--- config.mk ---
export PLATFORM = asap7
export DESIGN_NAME = gated_burst_ctrl
export DESIGN_NICKNAME = d
export VERILOG_FILES = /design/src/rtl/gated_burst_pkg.sv /design/src/rtl/gated_burst_ch.sv /design/src/rtl/gated_burst_ctrl.sv
export SDC_FILE = /design/constraint.sdc
export NUM_CORES = 1
export LEC_CHECK = 0
export ABC_CLOCK_PERIOD_IN_PS = 180
export BUFFER_PORTS_ARGS = -buffer_cell BUFx2_ASAP7_75t_R
export CAP_MARGIN = 20
export CORE_AREA = 1 1 11.1 11.3
export CORNER = BC
export DETAILED_ROUTE_END_ITERATION = 7
export DIE_AREA = 0 0 12.1 12.3
export PLACE_DENSITY = 0.75
export SLEW_MARGIN = 0
export SYNTH_ARGS = -nofsm -noshare
export SYNTH_HDL_FRONTEND = slang
export SYNTH_SLANG_ARGS = --single-unit
--- constraint.sdc ---
# times in ps, capacitances in fF
create_clock -name Clock -period 180 [get_ports Clock]
set_clock_uncertainty 5 [all_clocks]
set_input_delay 18 -clock Clock [delete_from_list [all_inputs] [get_ports Clock]]
set_output_delay 18 -clock Clock [all_outputs]
set_load 10 [all_outputs]
--- src/rtl/gated_burst_pkg.sv ---
// rtl/gated_burst_pkg.sv - shared state and mode encodings for the gated burst controller
package gated_burst_pkg;

    typedef enum logic [1:0] {
        ST_IDLE  = 2'd0,
        ST_RUN   = 2'd1,
        ST_DRAIN = 2'd2
    } state_t;

    localparam logic [1:0] MODE_CONT  = 2'b00;
    localparam logic [1:0] MODE_GATE  = 2'b01;
    localparam logic [1:0] MODE_BURST = 2'b10;
    localparam logic [1:0] MODE_OFF   = 2'b11;

endpackage

--- src/rtl/gated_burst_ch.sv ---
// rtl/gated_burst_ch.sv - one channel: run/stop FSM aligned to waveform-period boundaries
module gated_burst_ch
    import gated_burst_pkg::*;
#(
    parameter int BURST_W = 16
) (
    input  logic               clk,
    input  logic               rst,
    input  logic [1:0]         mode,
    input  logic               gate,
    input  logic               trig,
    input  logic [BURST_W-1:0] burst_count,
    input  logic               carry,
    input  logic               abort,
    output logic               run,
    output logic               done,
    output logic               busy
);

    state_t             state;
    logic [1:0]         mode_q;
    logic [BURST_W-1:0] cnt;
    logic               trig_d;
    logic               trig_edge;

    assign trig_edge = trig & ~trig_d;

    // Outputs are assigned alongside every state change so they stay registered.
    always_ff @(posedge clk or posedge rst) begin
        if (rst) begin
            state  <= ST_IDLE;
            mode_q <= MODE_CONT;
            cnt    <= '0;
            trig_d <= 1'b0;
            run    <= 1'b0;
            done   <= 1'b0;
            busy   <= 1'b0;
        end else begin
            trig_d <= trig;
            done   <= 1'b0;
            if (abort) begin
                state <= ST_IDLE;
                cnt   <= '0;
                run   <= 1'b0;
                busy  <= 1'b0;
            end else begin
                case (state)
                    ST_IDLE: begin
                        mode_q <= mode;
                        case (mode)
                            MODE_CONT: begin
                                state <= ST_RUN;
                                run   <= 1'b1;
                                busy  <= 1'b1;
                            end
                            MODE_GATE: if (gate) begin
                                state <= ST_RUN;
                                run   <= 1'b1;
                                busy  <= 1'b1;
                            end
                            MODE_BURST: if (trig_edge) begin
                                state <= ST_RUN;
                                cnt   <= burst_count;
                                run   <= 1'b1;
                                busy  <= 1'b1;
                            end
                            default: ;
                        endcase
                    end
                    ST_RUN: begin
                        case (mode_q)
                            MODE_CONT: ;
                            MODE_GATE: if (!gate) begin
                                if (carry) begin
                                    state <= ST_IDLE;
                                    run   <= 1'b0;
                                    busy  <= 1'b0;
                                    done  <= 1'b1;
                                end else begin
                                    state <= ST_DRAIN;
                                end
                            end
                            // A zero count means unlimited: never decrements, never ends.
                            MODE_BURST: if (carry && cnt != '0) begin
                                cnt <= cnt - BURST_W'(1);
                                if (cnt == BURST_W'(1)) begin
                                    state <= ST_IDLE;
                                    run   <= 1'b0;
                                    busy  <= 1'b0;
                                    done  <= 1'b1;
                                end
                            end
                            default: begin
                                state <= ST_IDLE;
                                run   <= 1'b0;
                                busy  <= 1'b0;
                            end
                        endcase
                    end
                    ST_DRAIN: begin
                        if (gate) begin
                            state <= ST_RUN;
                        end else if (carry) begin
                            state <= ST_IDLE;
                            run   <= 1'b0;
                            busy  <= 1'b0;
                            done  <= 1'b1;
                        end
                    end
                    default: begin
                        state <= ST_IDLE;
                        run   <= 1'b0;
                        busy  <= 1'b0;
                    end
                endcase
            end
        end
    end

endmodule

--- src/rtl/gated_burst_ctrl.sv ---
// rtl/gated_burst_ctrl.sv - multi-channel run/stop controller for the waveform output path
module gated_burst_ctrl
    import gated_burst_pkg::*;
#(
    parameter int NUM_CH  = 2,
    parameter int BURST_W = 16
) (
    input  logic                      Clock,
    input  logic                      Reset,
    input  logic [2*NUM_CH-1:0]       Mode,
    input  logic [NUM_CH-1:0]         Gate_in,
    input  logic [NUM_CH-1:0]         Trig_in,
    input  logic [NUM_CH*BURST_W-1:0] Burst_count,
    input  logic [NUM_CH-1:0]         Carry_in,
    input  logic [NUM_CH-1:0]         Abort,
    output logic [NUM_CH-1:0]         Run_out,
    output logic [NUM_CH-1:0]         Done_pulse,
    output logic [NUM_CH-1:0]         Busy
);

    for (genvar i = 0; i < NUM_CH; i++) begin : g_ch
        gated_burst_ch #(
            .BURST_W(BURST_W)
        ) u_ch (
            .clk        (Clock),
            .rst        (Reset),
            .mode       (Mode[2*i +: 2]),
            .gate       (Gate_in[i]),
            .trig       (Trig_in[i]),
            .burst_count(Burst_count[i*BURST_W +: BURST_W]),
            .carry      (Carry_in[i]),
            .abort      (Abort[i]),
            .run        (Run_out[i]),
            .done       (Done_pulse[i]),
            .busy       (Busy[i])
        );
    end

endmodule
# Word level (Yosys, flattened, before mapping)
# Cells that the tools add are included.
# word_totals
regBits	48
input_bits	46
elab_cells	160
# classes
addsub	2
eq_ne	38
muxes	80
bitwise	6
reduce_logical	20
# ops
operator	count
16-bit two-way mux	10
16-bit case mux with 2 select lines	2
2-bit two-way mux	18
2-bit case mux with 3 select lines	6
16-bit by 1-bit == test with 1-bit output (second input constant)	2
16-bit nonzero test	2
16-bit by 1-bit subtractor with 16-bit output (second input constant)	2
1-bit two-way mux	30
1-bit case mux with 3 select lines	10
4-bit by 3-bit inequality test with 1-bit output (second input constant)	6
4-bit inequality test (second input constant)	6
3-bit by 2-bit inequality test with 1-bit output (second input constant)	6
8-bit AND reduction	2
2-bit by 1-bit == test with 1-bit output (second input constant)	6
2-bit == test (second input constant)	6
2-bit logical NOT	6
3-bit inequality test (second input constant)	4
6-bit AND reduction	2
5-bit inequality test (second input constant)	2
5-bit AND reduction	2
1-bit case mux with 2 select lines	4
3-bit nonzero test	2
1-bit inverter	4
2-bit AND reduction	2
other kinds (2)	4

# Depth between registers and ports, before layout
# logic_depth
word_depth	6
mapped_depth	8

# By module
# Synthesis repeated with hierarchy kept, for this count alone.
# hier_totals
cells_unflattened	340
hier_area_um2	48.741
# modules_own_cells
mod	instances	cells_each	area_per_inst_um2	seq_area_each_um2
gated_burst_ch at g_ch[1].u_ch	1	175	25.442	9.098
gated_burst_ch at g_ch[0].u_ch	1	165	23.299	9.098

# Worst setup path before layout
# No wires, ideal clock.
# synth_path
path_type	reg-to-reg
start	register g_ch[1].u_ch.cnt[0]
end	register g_ch[1].u_ch.cnt[12]
setup_time_ps	15.5
arrival_ps	185.2
required_ps	159.5
setup_slack_ps	-25.6
stages_incl_launch_ff	7
n_path_buf	1
synth_period_minus_slack_ps	205.6
path_cell_list	DFFASRHQNx1 -> AND5x1 -> AND4x1 -> BUFx2 -> AND3x1 -> AOI22x1 -> OAI22x1
# synth_via
elab_chain_cells	5
word_cells_on_any_way	9
classes_between	1 x add/sub; 1 x eq/ne; 4 x mux; 3 x reduce/logical
# synth_rtl
element	line	rtl
start, declared	gated_burst_ch.sv:22	logic [BURST_W-1:0] cnt;
start signal, assigned	gated_burst_ch.sv:63	cnt <= burst_count;
start signal, assigned	gated_burst_ch.sv:85	cnt <= cnt - BURST_W'(1);
16-bit by 1-bit subtractor with 16-bit output	gated_burst_ch.sv:85	
16-bit two-way mux	gated_burst_ch.sv:84	MODE_BURST: if (carry && cnt != '0) begin
16-bit two-way mux	gated_burst_ch.sv:71	case (mode_q)
16-bit case mux with 2 select lines	gated_burst_ch.sv:47	case (state)
16-bit two-way mux	gated_burst_ch.sv:41	if (abort) begin
# Several ways; a longest one is shown, not always the timed one. The select of a mux whose other input is x is not followed.
# A chain may end at the register's enable or synchronous reset.

# Final worst setup path
# layout_path
start	register g_ch[1].u_ch.cnt[3]
end	register g_ch[1].u_ch.cnt[14]
# Same word-level chain as after synthesis.

==> out/results.ini <==
[drt]
viasPerCell=6.80
num_vias=4675
drt_first_iter_violations=125
drc=0
post_drt_wl_per_cell_um=1.79
drt_first_pass_iters=4
ant_nets=0
wl_um=1230

[flow_run]
maxCapViolations=0

[global_route]
use_m2_pct=20.5
grt_pass1_wl_um=2010
grt_max_degree=49
grt_usage_pct=10.2
grt_overflow=0
grt_pass1_vias=4446
m4_usage_pct=2.18
use_m3_pct=23.8
grt.busiest_layer=M3

[synthesis]
synth_top_area_share_pct=36.1
yosys_warnings=1
synth_common_cells=48 x DFFASRHQNx1, 34 x AND3x1, 32 x OAI22x1, 26 x INVx1, 21 x AOI21x1
seq_area_frac_synth_pct=36.1
syn_area_per_cell_um2=0.142
ys_ff_latch=48
yosysMostFrequentCell=DFFASRHQNx1
synthTopCellsByArea=DFFASRHQNx1 36%, OAI22x1 9.2%, AND3x1 5.9%
yosys.area.top_type=DFFASRHQNx1
ys.flop_type=DFFASRHQNx1
synth_cell_types=37
syn_area_um2=50.5
synth_cells=356
async_flop_share_pct=100

[timing]
clock.fmax_mhz=5150
slew_headroom_pct=79.1
min_period_ps=194
rsz0062_at_grt=yes
worst_pin_slew_ps=66.8
slew_violations=0
setup_viol=36
setup_tns_ps=-344
fin_ws_ps=-14.2
hold_viol=0
final_min_period_over_clock_period_pct=108

[placement]
io_buffers=51
pre_cts_slack_ps=-12.7
gp_congestion=0.561
dp.final_hpwl_um=839
dp_cells=588

[floorplan]
start_util_pct=50.3
placementRows=37
die_w_um=12.1
ios=52
dieArea_um2=149
die_y_um=12.3
core_um2=100

[critical_path]
crit_fanout=5
critPathSlowestCell=DFFASRHQNx1
path_class=flop to flop
required_ps=214
cp.arrival_ps=228
path_cells=AND4x1 > AND4x1 > OAI21x1 > BUFx3 > NAND3x2 > BUFx6f > OAI22x1
critPathTopFamily=simple AND/OR/NAND/NOR gates
critical-path-max-stage-delay_ps=54
endpoint_kind=flop
cp_num_buf_inv=2
start_kind=flop
path_common_cell=AND4x1

[final_layout]
drive_above_1_share_pct=53.7
n_antenna_cell=0
final_core_util_pct=73.4
layout.cells.non_filler=687
syn_to_final_growth_pct=45.9
fin_nets=659
nFillCells=485

[clocking]
root_buffer=BUFx2
cts_buffer_depth=2
cts-buffers-inserted=5
htreeDepth=2
clock_latency_ps=42
cts_sinks=48
clk_pin_slew_worst_paths_ps=32
cts_tree=built

[pwr]
vdd_drop_max_mv=14.0
p_leak_nw=44.4
power_density_nw_per_um2=40700

[status]
violations=setup timing
status=complete, but fails checks

[hold_path]
min_path_type=input port to flop

cells in the final DEF, fill, tap and decap left out, drive strengths merged, types with 6 or more instances in the layout:
| cell | netlist | final |
|---|---|---|
| XOR2 | 6 | 6 |
| OA21 | 15 | 15 |
| AND4 | 21 | 21 |
| NAND2 | 21 | 22 |
| OA211 | 19 | 19 |
| AOI21 | 21 | 21 |
| DFFASRHQN | 48 | 48 |
| TIEHI | 1 | 48 |
| OAI22 | 32 | 32 |
| AND2 | 18 | 19 |
| INV | 28 | 28 |
| OAI21 | 6 | 6 |
| AO21 | 15 | 15 |
| AND3 | 35 | 35 |
| BUF | 29 | 236 |
| OR3 | 11 | 11 |
repair_timing:
| action | in CTS | in global routing |
|---|---|---|
| pin swaps | 39 | 30 |
| endpoints found under the hold margin | 88 | 2 |
| gates resized for setup | 11 | 20 |
| setup buffers | 9 | 9 |
| setup endpoints to repair | 38 | 38 |
| hold buffers | 69 | 2 |
| gates cloned | 3 | 1 |
state kept, by name (all words and copies together), names as in the netlist:
register	flops
g_ch.u_ch.busy	2
g_ch.u_ch.cnt	32
g_ch.u_ch.trig_d	2
g_ch.u_ch.state	4
g_ch.u_ch.done	2
g_ch.u_ch.run	2
g_ch.u_ch.mode_q	4
routing by layer:
layer	routed length [um]	vias up	share of wire, %
M1	-	1799	-
M2	409	2548	33
M3	691	293	56
M4	97	35	7.9
M5	33	0	2.7
M6	0	0	0
M7	0	-	0
final timing paths:
kind / start / to / slack, ps / cells past startpoint
setup / recovery: g_ch[1].u_ch.cnt[3] / g_ch[1].u_ch.cnt[14] / -14 / 7
hold / removal: Carry_in[1] / g_ch[1].u_ch.state[1] / 3 / 4
setup reg to reg: g_ch[1].u_ch.cnt[3] / g_ch[1].u_ch.cnt[14] / -14 / 7
hold reg to reg: g_ch[0].u_ch.busy / g_ch[0].u_ch.busy / 34 / 1
max in group asynchronous: Reset / g_ch[0].u_ch.cnt[5] / 134 / 5
min in group asynchronous: Reset / g_ch[0].u_ch.trig_d / 12 / 5
cell type report:
cell class	instances	area [um^2]	area share [%]
clock buffers	7	0.671	0.911
inverters	28	1.36	1.84
well taps	74	2.16	2.93
repair buffers	229	19.3	26.3
multi-input cells	253	29.8	40.5
flip-flops and latches	48	18.2	24.7
tie cells	48	2.10	2.85
worst min-delay path, stage by stage:
cell	delay (ps)
BUFx2	10
BUFx2	16
INVx1	8
AND3x1	13
cell families (layout without fill, tap and decap cells):
logic type,count (synthesis),count (layout),synth area share (%)
and+or+nand+nor,120,122,23.0
other,1,48,0.0867
buffers and inverters,57,264,8.12
DFF,48,48,36.1
xor gates and xnor gates,6,6,1.91
AOI/OAI and AO/OA,124,125,30.8
through the flow:
stage | instance area [um^2] | power [mW] | hold WS (ps)
after floorplan | 52.8 | 2.05 | 3.03
after global placement | 64.4 | 2.54 | 15.4
after detailed placement | 64.4 | 2.56 | 15.5
after CTS | 71.5 | 2.87 | 0.481
after global routing | 73.6 | 3.08 | 1.64
final | 73.6 | 2.99 | 2.93
where the power goes:
group,internal (mW),switching [mW]
combinational,1.17,1.03
clock,0.0828,0.129
sequential,0.492,0.0904
total,1.74,1.25
Note: power is estimated with default switching activity, not from simulation.
